**config.mk**
```make
export PLATFORM = asap7
export DESIGN_NAME = gpio_slave
export DESIGN_NICKNAME = d
export VERILOG_FILES = /design/src/rtl/gpio_slave_pkg.sv /design/src/rtl/gpio_in_sync.sv /design/src/rtl/gpio_slave.sv
export SDC_FILE = /design/constraint.sdc
export NUM_CORES = 1
export LEC_CHECK = 0
export BUFFER_PORTS_ARGS = -buffer_cell BUFx4_ASAP7_75t_R
export CAP_MARGIN = 0
export CORE_ASPECT_RATIO = 1.4
export CORE_MARGIN = 1.5
export CORE_UTILIZATION = 35
export CORNER = TC
export CTS_CLUSTER_SIZE = 14
export DETAILED_ROUTE_END_ITERATION = 8
export GPL_TIMING_DRIVEN = 0
export SYNTH_ARGS = -nofsm -noshare
export SYNTH_HDL_FRONTEND = slang
export SYNTH_SLANG_ARGS = --single-unit
```
**constraint.sdc**
```tcl
# times in ps, capacitances in fF
create_clock -name clk -period 357 [get_ports clk]
set_input_delay 71.4 -clock clk [delete_from_list [all_inputs] [get_ports clk]]
set_output_delay 71.4 -clock clk [all_outputs]
set_load 5 [all_outputs]
```
**src/rtl/gpio_slave_pkg.sv**
```systemverilog
// rtl/gpio_slave_pkg.sv - shared field offsets, frame codes and FSM state type for gpio_slave
package gpio_slave_pkg;

  localparam int PKT_VALUE_LSB  = 0;
  localparam int PKT_SEL_LSB    = 48;
  localparam int PKT_SEL_W      = 3;

  localparam int CFG_OE_LSB     = 0;
  localparam int CFG_SMP_EN_BIT = 8;
  localparam int CFG_HOLD_LSB   = 16;
  localparam int CFG_HOLD_W     = 16;

  // sel codes 6 and 7 are frame codes that always carry the full six bytes
  localparam logic [2:0] SEL_FRAME_A = 3'd6;
  localparam logic [2:0] SEL_FRAME_B = 3'd7;
  localparam logic [2:0] MAX_BYTES   = 3'd6;

  typedef enum logic [1:0] {
    ST_IDLE  = 2'd0,
    ST_FETCH = 2'd1,
    ST_LOAD  = 2'd2,
    ST_DRIVE = 2'd3
  } state_e;

  function automatic logic [2:0] sel_to_nbytes(input logic [2:0] sel);
    if (sel == 3'd0) return 3'd1;
    if (sel == SEL_FRAME_A || sel == SEL_FRAME_B) return MAX_BYTES;
    return sel;
  endfunction

endpackage

```
**src/rtl/gpio_in_sync.sv**
```systemverilog
// rtl/gpio_in_sync.sv - 2-flop pin synchronizer with optional debounce filter
// Debounce filter is built only when GPIO_SLV_DEBOUNCE_EN is defined.
module gpio_in_sync #(
  parameter int DATA_WIDTH    = 8,
  parameter int DEBOUNCE_CLKS = 4
) (
  input  logic                  clk,
  input  logic                  rst_n,
  input  logic [DATA_WIDTH-1:0] din,
  output logic [DATA_WIDTH-1:0] dout
);

  logic [DATA_WIDTH-1:0] meta_q, meta_d;
  logic [DATA_WIDTH-1:0] sync_q, sync_d;

  always_comb begin
    meta_d = din;
    sync_d = meta_q;
  end

  always_ff @(posedge clk or negedge rst_n) begin
    if (!rst_n) begin
      meta_q <= '0;
      sync_q <= '0;
    end else begin
      meta_q <= meta_d;
      sync_q <= sync_d;
    end
  end

`ifdef GPIO_SLV_DEBOUNCE_EN
  localparam int CNT_W = $clog2(DEBOUNCE_CLKS + 1);
  localparam logic [CNT_W-1:0] CNT_DONE = CNT_W'(DEBOUNCE_CLKS);

  logic [DATA_WIDTH-1:0] last_q, last_d;
  logic [DATA_WIDTH-1:0] filt_q, filt_d;
  logic [CNT_W-1:0]      cnt_q, cnt_d;

  // cnt tracks how many consecutive cycles last_q has been seen unchanged
  always_comb begin
    last_d = sync_q;
    cnt_d  = cnt_q;
    filt_d = filt_q;
    if (sync_q != last_q) begin
      cnt_d = CNT_W'(1);
    end else if (cnt_q != CNT_DONE) begin
      cnt_d = cnt_q + 1'b1;
    end
    if (cnt_d == CNT_DONE) filt_d = last_d;
  end

  always_ff @(posedge clk or negedge rst_n) begin
    if (!rst_n) begin
      last_q <= '0;
      filt_q <= '0;
      cnt_q  <= '0;
    end else begin
      last_q <= last_d;
      filt_q <= filt_d;
      cnt_q  <= cnt_d;
    end
  end

  assign dout = filt_q;
`else
  localparam int unused_debounce_clks = DEBOUNCE_CLKS;
  assign dout = sync_q;
`endif

endmodule

```
**src/rtl/gpio_slave.sv**
```systemverilog
// rtl/gpio_slave.sv - GPIO slave: plays FIFO packets onto pins, pushes input changes to read FIFO
// Optional input debounce: define GPIO_SLV_DEBOUNCE_EN.
module gpio_slave
  import gpio_slave_pkg::*;
#(
  parameter int DATA_WIDTH    = 8,
  parameter int PKT_WIDTH     = 51,
  parameter int VALUE_WIDTH   = 48,
  parameter int CFG_WIDTH     = 32,
  parameter int DEBOUNCE_CLKS = 4
) (
  input  logic                  clk,
  input  logic                  rst_n,
  input  logic [CFG_WIDTH-1:0]  cfg_word,
  input  logic                  pkt_empty,
  output logic                  pkt_rd_en,
  input  logic [PKT_WIDTH-1:0]  pkt_data,
  input  logic                  smp_full,
  output logic                  smp_wr_en,
  output logic [DATA_WIDTH-1:0] smp_data,
  input  logic [DATA_WIDTH-1:0] gpio_in,
  output logic [DATA_WIDTH-1:0] gpio_out,
  output logic [DATA_WIDTH-1:0] gpio_oe,
  output logic                  busy,
  output logic                  ovf,
  input  logic                  ovf_clr
);

  state_e                   state_q, state_d;
  logic [VALUE_WIDTH-1:0]   value_q, value_d;
  logic [2:0]               nbytes_q, nbytes_d;
  logic [2:0]               idx_q, idx_d;
  logic [CFG_HOLD_W-1:0]    hold_q, hold_d;
  logic [CFG_HOLD_W-1:0]    cnt_q, cnt_d;
  logic [DATA_WIDTH-1:0]    out_q, out_d;
  logic [DATA_WIDTH-1:0]    oe_q, oe_d;

  logic [DATA_WIDTH-1:0]    s_filt;
  logic [DATA_WIDTH-1:0]    samp_q, samp_d;
  logic [DATA_WIDTH-1:0]    cmp_q, cmp_d;
  logic [DATA_WIDTH-1:0]    prev_q, prev_d;
  logic                     smp_wr_q, smp_wr_d;
  logic [DATA_WIDTH-1:0]    smp_data_q, smp_data_d;
  logic                     ovf_q, ovf_d;

  logic [CFG_HOLD_W-1:0]    cfg_hold;
  logic [VALUE_WIDTH-1:0]   value_shift;
  logic [DATA_WIDTH-1:0]    cur_byte;
  logic                     smp_en, changed, do_push, do_drop;
  logic                     unused_cfg;

  assign cfg_hold    = cfg_word[CFG_HOLD_LSB +: CFG_HOLD_W];
  assign value_shift = value_q >> (DATA_WIDTH * int'(idx_q));
  assign cur_byte    = value_shift[DATA_WIDTH-1:0];
  assign unused_cfg  = ^cfg_word[CFG_HOLD_LSB-1:CFG_SMP_EN_BIT+1];

  gpio_in_sync #(
    .DATA_WIDTH    (DATA_WIDTH),
    .DEBOUNCE_CLKS (DEBOUNCE_CLKS)
  ) u_in_sync (
    .clk   (clk),
    .rst_n (rst_n),
    .din   (gpio_in),
    .dout  (s_filt)
  );

  // Output FSM: pacing is latched at LOAD so cfg changes only affect later packets
  always_comb begin
    state_d  = state_q;
    value_d  = value_q;
    nbytes_d = nbytes_q;
    idx_d    = idx_q;
    hold_d   = hold_q;
    cnt_d    = cnt_q;
    out_d    = out_q;
    case (state_q)
      ST_IDLE: begin
        if (!pkt_empty) state_d = ST_FETCH;
      end
      ST_FETCH: begin
        state_d = ST_LOAD;
      end
      ST_LOAD: begin
        value_d  = pkt_data[PKT_VALUE_LSB +: VALUE_WIDTH];
        nbytes_d = sel_to_nbytes(pkt_data[PKT_SEL_LSB +: PKT_SEL_W]);
        hold_d   = (cfg_hold == '0) ? CFG_HOLD_W'(1) : cfg_hold;
        idx_d    = '0;
        cnt_d    = '0;
        state_d  = ST_DRIVE;
      end
      ST_DRIVE: begin
        out_d = cur_byte;
        if (cnt_q == hold_q - 1'b1) begin
          cnt_d = '0;
          if (idx_q == nbytes_q - 3'd1) state_d = ST_IDLE;
          else idx_d = idx_q + 3'd1;
        end else begin
          cnt_d = cnt_q + 1'b1;
        end
      end
      default: state_d = ST_IDLE;
    endcase
  end

  // Input path: the extra compare stage keeps data and strobe aligned on the push
  always_comb begin
    smp_en  = cfg_word[CFG_SMP_EN_BIT];
    changed = (cmp_q != prev_q);
    do_push = changed && smp_en && !smp_full;
    do_drop = changed && smp_en && smp_full;

    oe_d       = cfg_word[CFG_OE_LSB +: DATA_WIDTH];
    samp_d     = s_filt;
    cmp_d      = s_filt & ~oe_q;
    prev_d     = cmp_q;
    smp_wr_d   = do_push;
    smp_data_d = do_push ? samp_q : smp_data_q;
    ovf_d      = ovf_q;
    if (ovf_clr) ovf_d = 1'b0;
    if (do_drop) ovf_d = 1'b1;
  end

  always_ff @(posedge clk or negedge rst_n) begin
    if (!rst_n) begin
      state_q    <= ST_IDLE;
      value_q    <= '0;
      nbytes_q   <= '0;
      idx_q      <= '0;
      hold_q     <= '0;
      cnt_q      <= '0;
      out_q      <= '0;
      oe_q       <= '0;
      samp_q     <= '0;
      cmp_q      <= '0;
      prev_q     <= '0;
      smp_wr_q   <= 1'b0;
      smp_data_q <= '0;
      ovf_q      <= 1'b0;
    end else begin
      state_q    <= state_d;
      value_q    <= value_d;
      nbytes_q   <= nbytes_d;
      idx_q      <= idx_d;
      hold_q     <= hold_d;
      cnt_q      <= cnt_d;
      out_q      <= out_d;
      oe_q       <= oe_d;
      samp_q     <= samp_d;
      cmp_q      <= cmp_d;
      prev_q     <= prev_d;
      smp_wr_q   <= smp_wr_d;
      smp_data_q <= smp_data_d;
      ovf_q      <= ovf_d;
    end
  end

  assign pkt_rd_en = (state_q == ST_FETCH);
  assign busy      = (state_q != ST_IDLE);
  assign gpio_out  = out_q;
  assign gpio_oe   = oe_q;
  assign smp_wr_en = smp_wr_q;
  assign smp_data  = smp_data_q;
  assign ovf       = ovf_q;

endmodule

```
# Word-level counts from Yosys, hierarchy flattened
# Index checks and enable logic that the tools add are counted.
# word_totals
reg_bits,154
mem_bits_ro,0
latchBits,0
mem_bits_rw,0
memories,0
# classes
n_div,0
n_mul,0
eq_ne,12
n_shift,1
bitwise,2
n_reduce_logical,13
n_lt_le_gt_ge,0
n_mux,21
n_addsub,4
# ops
op,n
$shr 48x6->8,1
$mux 16,2
$pmux 16 s2,1
$mux 3,6
$add 16x1->16 const B,1
$eq 16x16->1,1
$logic_not 16->1,1
$sub 16x1->16 const B,1
$and 8x8->8,1
$ne 2x2->1 const B,4
$ne 8x8->1,1
$not 8->8,1
$pmux 2 s4,1
$mux 1,7
$eq 3x3->1 const B,2
$mux 2,3
$pmux 3 s2,1
$reduce_and 3->1,2
$reduce_bool 2->1,3
$eq 2x2->1 const B,2
$add 3x1->3 const B,1
$eq 3x3->1,1
$logic_and 1x1->1,3
$logic_not 3->1,1
5 further kinds,5

# Longest topological paths before layout
# Gate-level depths: netlist (run 1).
# depth
depth_word,7
depth_mapped,9

# Hierarchy
# From an unflattened synthesis (run 1), not the netlist that was laid out.
# unflattened
hier_cells,685
area_unflattened_um2,107.367
# modules_own_cells
module,seq_area_each_um2,instances,area_per_inst_um2,cells_each
gpio_slave,52.313,1,100.092,652
gpio_in_sync,6.065,1,7.275,33

# Worst setup path before layout (run 1)
# No wires, ideal clock.
# synth_timing
path_type,register to register
from,register hold_q[0]
to,register idx_q[2]
synth_period_minus_slack_ps,375.7
stages_incl_launch_ff,10
setup_slack_ps,-18.7
required_time_ps,335.9
setup_time_ps,21.1
arrival_ps,354.6
path_buffers,2
path_cell_list,DFFASRHQNx1 -> AND4x1 -> BUFx2 -> AND3x1 -> OR3x1 -> AND5x1 -> NAND3x1 -> BUFx2 -> NOR2x1 -> AO22x1
# synth_between
elab_chain_len,4
# synth_lines
item,line_no,source
"start, declared",gpio_slave.sv:33,"logic [CFG_HOLD_W-1:0] hold_q, hold_d;"
"start signal, assigned",gpio_slave.sv:144,hold_q <= hold_d;
$sub 16x1->16,gpio_slave.sv:93,if (cnt_q == hold_q - 1'b1) begin
$eq 16x16->1,gpio_slave.sv:93,
$ne 2x2->1 (no source line),-,
$reduce_and 3->1 (no source line),-,
"end signal, assigned",gpio_slave.sv:143,idx_q <= idx_d;
"end, declared",gpio_slave.sv:32,"logic [2:0] idx_q, idx_d;"
# No other way between the ends.
# A chain may end at the register's enable or synchronous reset.

# Final worst setup path (run 1)
# layout_timing
from,register hold_q[2]
to,register cnt_q[14]
# layout_between
elab_chain_len,4
# layout_lines
item,line_no,source
$sub 16x1->16,gpio_slave.sv:93,
$eq 16x16->1,gpio_slave.sv:93,
$mux 16,gpio_slave.sv:93,
$pmux 16 s2,gpio_slave.sv:76,case (state_q)
"end signal, assigned",gpio_slave.sv:145,cnt_q <= cnt_d;
"end, declared",gpio_slave.sv:34,"logic [CFG_HOLD_W-1:0] cnt_q, cnt_d;"
# No other way between the ends.

==> results of run 1 <==
==> synth_stat cells, types with 13 or more instances <==
cell type,n
DFFASRHQNx1_ASAP7_75t_R,154
INVx1_ASAP7_75t_R,101
AND2x2_ASAP7_75t_R,18
OA21x2_ASAP7_75t_R,35
AND4x1_ASAP7_75t_R,16
AO221x1_ASAP7_75t_R,15
AND3x1_ASAP7_75t_R,52
NAND2x1_ASAP7_75t_R,34
BUFx2_ASAP7_75t_R,38
XNOR2x2_ASAP7_75t_R,14
XOR2x2_ASAP7_75t_R,15
NOR2x1_ASAP7_75t_R,58
OA211x2_ASAP7_75t_R,13
AO21x1_ASAP7_75t_R,97
==> layer usage <==
layer / part of all wire / wire, um / global-route usage / vias up
M3: 0.55 / 1400 / 0.164 / 385
M5: 0.034 / 88 / 0.0217 / 0
M2: 0.35 / 896 / 0.144 / 4378
M4: 0.071 / 183 / 0.0209 / 74
M6: 0 / 0 / 0 / 0
M1: - / - / - / 2999
M7: 0 / 0 / 0 / -
==> stage by stage <==
step / total power, mW / instances / area, um^2 / setup TNS [ps] / setup slack (ps)
finish: 1.18 / 1234 / 145 / -1.62 / -1.62
global route: 1.21 / 1234 / 145 / -12.6 / -6.61
CTS: 1.18 / 1232 / 144 / -2.69 / -1.72
detailed placement: 0.702 / 1167 / 135 / -462 / -36.0
global placement: 0.698 / 1165 / 135 / -404 / -34.0
floorplan: 0.632 / 895 / 118 / 0 / 0.275
==> power groups by stage <==
stage	Clock, mW	Combinational (mW)	Sequential [mW]
global placement	0	0.235	0.463
finish	0.469	0.256	0.451
floorplan	0	0.173	0.459
CTS	0.476	0.255	0.451
detailed placement	0	0.240	0.462
global route	0.491	0.269	0.452
==> cell families after synthesis <==
family | after synthesis | share of synthesized area
and+or+nand+nor | 230 | 0.192
AOI/OAI and AO/OA | 187 | 0.175
DFF | 154 | 0.524
buffers and inverters | 140 | 0.0658
xor gates and xnor gates | 29 | 0.0417
adders and majority gates | 1 | 0.00118
other | 1 | 0.000393
==> cells in the final DEF, fill, tap and decap left out, types with 18 or more instances in the layout <==
cell and instances:
OA21x2_ASAP7_75t_R 35, AND3x1_ASAP7_75t_R 51, BUFx10_ASAP7_75t_R 19, BUFx3_ASAP7_75t_R 18
DFFASRHQNx1_ASAP7_75t_R 154, NOR2x1_ASAP7_75t_R 57, INVx1_ASAP7_75t_R 100, BUFx2_ASAP7_75t_R 53
TIEHIx1_ASAP7_75t_R 154, AO21x1_ASAP7_75t_R 97, NAND2x1_ASAP7_75t_R 32, BUFx4_ASAP7_75t_R 116
AND2x2_ASAP7_75t_R 18
==> how the worst max path moves through the flow <==
stage	endpoint	startpoint	slack [ps]	depth (start not counted)
global placement	cnt_q[15]	hold_q[2]	-34	8
global route	cnt_q[14]	hold_q[2]	-7	9
floorplan	cnt_q[14]	hold_q[0]	0.3	9
detailed placement	cnt_q[15]	hold_q[2]	-36	8
finish	cnt_q[14]	hold_q[2]	-2	9
CTS	cnt_q[15]	hold_q[5]	-2	8
==> critical path, stage by stage, from the launching register on <==
cell and delay [ps]:
DFFASRHQNx1_ASAP7_75t_R 67, AND4x1_ASAP7_75t_R 42, BUFx6f_ASAP7_75t_R 25, AND4x1_ASAP7_75t_R 33, XNOR2x2_ASAP7_75t_R 38, OA21x2_ASAP7_75t_R 23, NAND3x2_ASAP7_75t_R 27, BUFx6f_ASAP7_75t_R 26
OR3x1_ASAP7_75t_R 22, AND4x1_ASAP7_75t_R 34
==> area by class of cell <==
type	instances	area [um^2]	share of cell area
Multi-Input combinational cell	447	46.5	0.320
Tie cell	154	6.74	0.0464
Clock buffer	22	4.23	0.0291
Sequential cell	154	58.4	0.402
Tap cell	154	4.49	0.0309
Timing Repair Buffer	154	15.7	0.108
Clock inverter	9	1.57	0.0108
Inverter	101	4.43	0.0305
Buffer	39	3.09	0.0213
==> repair_timing <==
item | CTS | global route
hold endpoints to repair | 39 | 0
pin swaps | 6 | 6
cloned | 1 | 0
setup buffers | 15 | 2
setup endpoints to repair | 20 | 19
hold buffers | 18 | 0
gates resized for setup | 10 | 7
==> metrics.cfg, run 1 <==
[run_status]
status=finished, violations left
violations_in_the_final_reports=setup timing

[worst_setup_path]
rr_endpoint=cnt_q[14]
timing.critical_path.arrival_ps=429
critPathKind=flop to flop
timing.critical_path.required_ps=427
r2r.worst_path.cells=9
worstSetupStartpointType=flop
worstSetupEndpointType=flop
worst-path-max-fanout=10
rrSetupSlack_ps=-2
r2r_startpoint=hold_q[2]

[timing]
worst_slew_pin_slew_ps=154
slew_viol_final=0
worst_hold_slack_ps=7.14
final_critical_path_setup_slack_ps=-1.62
grt_setup_unrepaired=true
final_hold_viol_count=0
slew_headroom=0.519
setup_viol_count_final=1
layout_min_cycle_time_ps=359
max_freq_mhz=2790
timing.final.crit_share=1.00
fin_worst_skew_ps=6.74

[cts]
numClockSinks=154
number_of_clock_buffers_inserted_by_tritoncts=17
worst_setup_hold_path_clk_slew_ps=17
cts_max_level=4
cts.root.buffer_cell=BUFx4_ASAP7_75t_R
clk_path_buf_depth=2
clock_latency_ps=87
cts_tree=built

[job]
max_cap_violation_count=0

[synth]
ys_dominant_reg_cell=DFFASRHQNx1_ASAP7_75t_R
synth.distinct_cells=33
yosys-top-cells-area=DFFASRHQNx1_ASAP7_75t_R, AO21x1_ASAP7_75t_R, NOR2x1_ASAP7_75t_R, AND3x1_ASAP7_75t_R, INVx1_ASAP7_75t_R
synth_sequential_area_ratio=0.524
netlist.area_leader.share=0.524
netlist.top_cell.by_area=DFFASRHQNx1_ASAP7_75t_R
synth_seq_cells=154
synth_cells=742
mappedNetlistArea_um2=111
synthesis.yosys.warnings=1
synth_area_per_inst_um2=0.150
synth_async_sr_flop_share=1.00

[finish]
max_flop_register=value_q
nets=1164
layout-drive-gt1-share=0.318
flow.area_growth_from_synthesis_pct=30.2
fill_cells=1609
largest_reg_flops=48
post-route-util=0.463
insertedDiodeCount=0
registers_with_the_most_flip_flops=value_q (48), cnt_q (16), hold_q (16)

[placed_design]
detailed_place_hpwl_um=1960
portBuffers=116
gpl.final_weighted_congestion=0.529

[drt]
route.final.wire_length_um=2570
detail_route.drc_violations=0
num_vias=7836
routed_wire_length_per_instance_um=2.08
drtAntennaViolNets=0
drt_iter0_drc=105
first_pass_iters=4
vias_per_cell=6.35

[pwr]
switching_share=0.297
vdd_ir_drop_max_uv=3200
power.internal_mw=0.827
power_frac_seq=0.383
comb_power_share=0.217
clock_share_of_power=0.399
static-leakage-power_nw=104
net-switching-power_mw=0.349
power-per-cell-area_nw_per_um2=8100

[floorplanning]
die-height_um=24.1
floorplan.core_area_um2=313
num_rows=77
chipWidth_um=18.1
die-area_um2=436
floorplan.initialDensity=0.356
floorplan.io_pins=124

[hold_path]
worstHoldPathType=input port to asynchronous set/reset pin

[global_routing]
first_global_vias=7412
overflow=0
grt_first_pass_wirelength_um=3970
grt_max_degree=58
grt_use_total=0.0725

Note: power is estimated with default switching activity, not from simulation.
==> run 2, diff against run 1 <==
CTS_BUF_LIST = BUFx16f_ASAP7_75t_R   (was unset)
==> run 2 against run 1 <==
Against the previous run:
- the flow now finishes without violations
- setup slack better by 3.1 ps
- critical path type unchanged
- sequential share of layout area fell by 0.20 points
- first-iteration DRC count up 12%
- clock-buffer cell count shrank 5
- core utilization grew 0.23 points
- power up 9.3%
- largest cell class unchanged
- non-clock buffer count decreased by 13
==> metrics.cfg, run 2 (synthesis results as in run 1) <==
[run_status]
status=finished clean

[timing]
fin_worst_skew_ps=8.73
max_freq_mhz=2810
layout_min_cycle_time_ps=355
timing.final.crit_share=0.996
final_hold_viol_count=0
slew_headroom=0.504
grt_setup_unrepaired=true
setup_viol_count_final=0
worst_slew_pin_slew_ps=159
slew_viol_final=0
final_critical_path_setup_slack_ps=1.52

[finish]
insertedDiodeCount=0
largest_reg_flops=48
max_flop_register=value_q
layout-drive-gt1-share=0.308
nets=1151
post-route-util=0.466
flow.area_growth_from_synthesis_pct=30.9
registers_with_the_most_flip_flops=value_q (48), cnt_q (16), hold_q (16)
most-common-layout-cells=DFFASRHQNx1_ASAP7_75t_R, TIEHIx1_ASAP7_75t_R, BUFx4_ASAP7_75t_R
design_area_um2=146
layout.cells.non_filler=1221

[pwr]
vdd_ir_drop_max_uv=4930
power_frac_seq=0.352
switching_share=0.290
clock_share_of_power=0.451
net-switching-power_mw=0.373
power-per-cell-area_nw_per_um2=8810
total_power_mw=1.28
static-leakage-power_nw=106
power.internal_mw=0.911
comb_power_share=0.197

[floorplanning]
die-area_um2=436
num_rows=77
floorplan.initialDensity=0.356
chipWidth_um=18.1
floorplan.core_area_um2=313
floorplan.io_pins=124
die-height_um=24.1

[global_routing]
grt_max_degree=58
most_heavily_used_metal_layer_in_global_routing=M3
grt_use_total=0.0726
first_global_vias=7338
global_route.usage.m4=0.0205
grt_first_pass_wirelength_um=3970
grt_m3_usage=0.163
overflow=0
global_route.usage.m2=0.147

[drt]
routed_wire_length_per_instance_um=2.10
first_pass_iters=4
detail_route.drc_violations=0
detail_route.wirelength.m2_um=893
m4_wl_um=191
drtAntennaViolNets=0
drt_iter0_drc=118
wl_m3_um=1400
vias_per_cell=6.35
route.final.wire_length_um=2570
num_vias=7754

[cts]
clock_latency_ps=63
cts_max_level=4
ctsHoldBuffers=0
numClockSinks=154
cts_tree=built
cts.root.buffer_cell=BUFx16f_ASAP7_75t_R
worst_setup_hold_path_clk_slew_ps=14
number_of_clock_buffers_inserted_by_tritoncts=17
clk_path_buf_depth=2

[worst_setup_path]
worstSetupEndpointType=flop
crit_path_max_incr_delay_ps=68
worst-path-max-fanout=8
r2r.worst_path.cells=9
rr_endpoint=cnt_q[15]
timing.critical_path.required_ps=397
path_delay_family=simple AND/OR/NAND/NOR gates
critPathSlowestCell=DFFASRHQNx1_ASAP7_75t_R
timing.critical_path.arrival_ps=395
rrSetupSlack_ps=2
critPathKind=flop to flop
r2r_startpoint=hold_q[2]
worstSetupStartpointType=flop
worstPathCellList=AND4x2, BUFx6f, AND4x1, XNOR2x2, OA21x2, NAND3x2, BUFx3, OR2x6, AO221x1
cp_num_buf_inv=2

[job]
max_cap_violation_count=0

[placed_design]
gpl.final_weighted_congestion=0.529
detailed_place_hpwl_um=1960
portBuffers=116
detailed_place.area_um2=135
dpl_worst_slack_ps=-36.0
dp_cells=1167

[hold_path]
worstHoldPathType=input port to asynchronous set/reset pin

-- run 2: per-layer routing --
metal | vias up | part of all wire
M1 | 2973 | -
M2 | 4326 | 0.35
M3 | 383 | 0.54
M4 | 72 | 0.074
M5 | 0 | 0.033
M6 | 0 | 0
M7 | - | 0
-- run 2: worst max path at each step --
stage | slack, ps | start | endpoint | cells after the start
after CTS | 1 | hold_q[2] | idx_q[1] | 8
after global placement | -34 | hold_q[2] | cnt_q[15] | 8
after floorplan | 0.3 | hold_q[0] | cnt_q[14] | 9
after global routing | -4 | hold_q[2] | cnt_q[14] | 9
after detailed placement | -36 | hold_q[2] | cnt_q[15] | 8
final | 2 | hold_q[2] | cnt_q[15] | 9
-- run 2: cell type report --
cell class                      instances  area [um^2]
Clock inverter                         14         1.85
Inverter                              101         4.42
Tap cell                              154         4.49
Fill cell                            1606          167
Tie cell                              154         6.74
Buffer                                 39         3.08
Clock buffer                           17         5.45
Multi-Input combinational cell        447         46.6
Sequential cell                       154         58.4
Timing Repair Buffer                  141         14.8
-- run 2: power groups by stage --
stage          logic, mW  registers [mW]  clock network [mW]
3_3_place_gp       0.235           0.463                   0
2_1_floorplan      0.173           0.459                   0
4_1_cts            0.253           0.453               0.586
3_5_place_dp       0.240           0.462                   0
5_1_grt            0.266           0.454               0.602
6_report           0.253           0.452               0.579
-- run 2: metrics by stage --
| step | hold WS, ps | setup TNS (ps) |
|---|---|---|
| 6_report | 14.1 | 0 |
| 3_3_place_gp | 46.7 | -404 |
| 3_5_place_dp | 47.3 | -462 |
| 2_1_floorplan | 46.6 | 0 |
| 5_1_grt | 15.2 | -8.93 |
| 4_1_cts | 15.3 | 0 |
-- run 2: timing repair --
action                     4_1_cts  5_1_grt
setup endpoints to repair       20       13
pin swaps                       10        7
cloned                           2        0
setup buffers                   18        3
resized for setup               15        4
==> run 3, diff against run 2 <==
clock period = 370 ps   (was 357 ps; I/O delays follow)
==> run 3 against run 2 <==
Against the previous run:
- critical path type unchanged
- clock skew rose by 0.63 ps
- cell area fell by 0.25%
- highest routed layer unchanged
- fmax fell by 2.2%
==> metrics.cfg, run 3 (synthesis results as in run 1) <==
[timing]
grt_setup_unrepaired=false
slew_viol_final=0
max_freq_mhz=2750
timing.final.crit_share=0.982
slew_headroom=0.708
worst_slew_pin_slew_ps=93.3
layout_min_cycle_time_ps=363
setup_viol_count_final=0
final.setup.tns_ps=0
final_hold_viol_count=0
fin_worst_skew_ps=9.36

[cts]
cts_max_level=4
number_of_clock_buffers_inserted_by_tritoncts=17
clock_latency_ps=64
cts.root.buffer_cell=BUFx16f_ASAP7_75t_R
worst_setup_hold_path_clk_slew_ps=13
numClockSinks=154
clk_path_buf_depth=2
ctsHoldBuffers=0
cts_tree=built

[pwr]
comb_power_share=0.193
switching_share=0.297
power-per-cell-area_nw_per_um2=8630
net-switching-power_mw=0.373
static-leakage-power_nw=106
power.internal_mw=0.883
power_frac_seq=0.347
clock_share_of_power=0.459
vdd_ir_drop_max_uv=4770

[drt]
first_pass_iters=4
wl_m3_um=1400
num_vias=7779
route.final.wire_length_um=2590
detail_route.wirelength.m2_um=908
drt_iter0_drc=149
drtAntennaViolNets=0
vias_per_cell=6.39
m4_wl_um=173
routed_wire_length_per_instance_um=2.12
detail_route.drc_violations=0

[finish]
fill_cells=1609
multiInputGateArea_um2=46.4
largest_reg_flops=48
nets=1147
registers_with_the_most_flip_flops=value_q (48), cnt_q (16), hold_q (16)
final-seq-area_um2=58.4
most-common-layout-cells=DFFASRHQNx1_ASAP7_75t_R, TIEHIx1_ASAP7_75t_R, BUFx4_ASAP7_75t_R
insertedDiodeCount=0
max_flop_register=value_q
layout-drive-gt1-share=0.305
post-route-util=0.464
flow.area_growth_from_synthesis_pct=30.6

[worst_setup_path]
worstSetupStartpointType=flop
worstSetupEndpointType=flop
timing.critical_path.arrival_ps=405
worst-path-max-fanout=5
timing.critical_path.required_ps=412
critPathKind=flop to flop

[hold_path]
worstHoldPathType=input port to asynchronous set/reset pin

[floorplanning]
floorplan.initialDensity=0.356
chipWidth_um=18.1
num_rows=77
floorplan.core_area_um2=313
die-height_um=24.1
floorplan.io_pins=124
die-area_um2=436

[global_routing]
overflow=0
grt_max_degree=58
grt_first_pass_wirelength_um=3940
global_route.usage.m2=0.144
first_global_vias=7184
most_heavily_used_metal_layer_in_global_routing=M3
grt_use_total=0.0725
grt_m3_usage=0.161
global_route.usage.m4=0.0220

[placed_design]
detailed_place_hpwl_um=1970
portBuffers=116
gpl.final_weighted_congestion=0.531

[job]
max_cap_violation_count=0

[run_status]
status=finished clean

-- run 3: area by class of cell --
class	instances	area share
tie	154	0.0463
buffer	39	0.0211
sequential	154	0.401
timing repair buffer	137	0.100
multi-input combinational	447	0.319
tap	154	0.0309
inverter	101	0.0304
clock inverter	15	0.0129
clock buffer	17	0.0375
-- run 3: repair_timing --
item	CTS	global route
pin swaps	2	5
setup buffers	11	5
hold endpoints to repair	0	0
setup endpoints to repair	18	14
resized for setup	9	7
cloned	0	2
-- run 3: worst max-delay path, cell delays in order, from the launching register on --
cell                     delay [ps]
DFFASRHQNx1_ASAP7_75t_R          60
BUFx6f_ASAP7_75t_R               24
OR4x1_ASAP7_75t_R                43
OR5x1_ASAP7_75t_R                65
OR5x2_ASAP7_75t_R                61
BUFx3_ASAP7_75t_R                27
NAND2x1_ASAP7_75t_R              11
AND4x1_ASAP7_75t_R               30
AND2x2_ASAP7_75t_R               22
-- run 3: path summary, 6_finish.rpt --
check | from | endpoint | slack, ps | cells past startpoint
worst max-delay path | cnt_q[1] | cnt_q[13] | 7 | 8
worst min-delay path | rst_n | hold_q[4] | 17 | 1
worst max register to register | cnt_q[1] | cnt_q[13] | 7 | 8
worst min register to register | u_in_sync.dout[1] | samp_q[1] | 43 | 1
max in group asynchronous | rst_n | value_q[46] | 220 | 3
min in group clk | cfg_word[6] | gpio_oe[6] | 21 | 1
-- run 3: per-stage QoR --
| step | power, mW | instances | cell area (um^2) | setup slack [ps] | hold slack [ps] |
|---|---|---|---|---|---|
| 2_1_floorplan | 0.610 | 895 | 118 | 1.49 | 46.6 |
| 3_3_place_gp | 0.673 | 1165 | 135 | -37.2 | 47.2 |
| 3_5_place_dp | 0.678 | 1168 | 136 | -34.9 | 47.2 |
| 4_1_cts | 1.26 | 1211 | 144 | 1.29 | 14.0 |
| 5_1_grt | 1.29 | 1218 | 145 | 0.293 | 15.9 |
| 6_report | 1.26 | 1218 | 145 | 6.61 | 17.0 |
-- run 3: routing by layer --
layer	vias to the layer above	part of all wire
M1	2966	-
M2	4382	0.35
M3	353	0.54
M4	78	0.067
M5	0	0.041
M6	0	0
M7	-	0
-- run 3: power groups by stage --
| stage | Sequential (mW) | Combinational [mW] | Clock (mW) |
|---|---|---|---|
| finish | 0.436 | 0.243 | 0.577 |
| global route | 0.438 | 0.255 | 0.599 |
| CTS | 0.437 | 0.239 | 0.584 |
| detailed placement | 0.446 | 0.233 | 0 |
| global placement | 0.447 | 0.226 | 0 |
| floorplan | 0.443 | 0.167 | 0 |
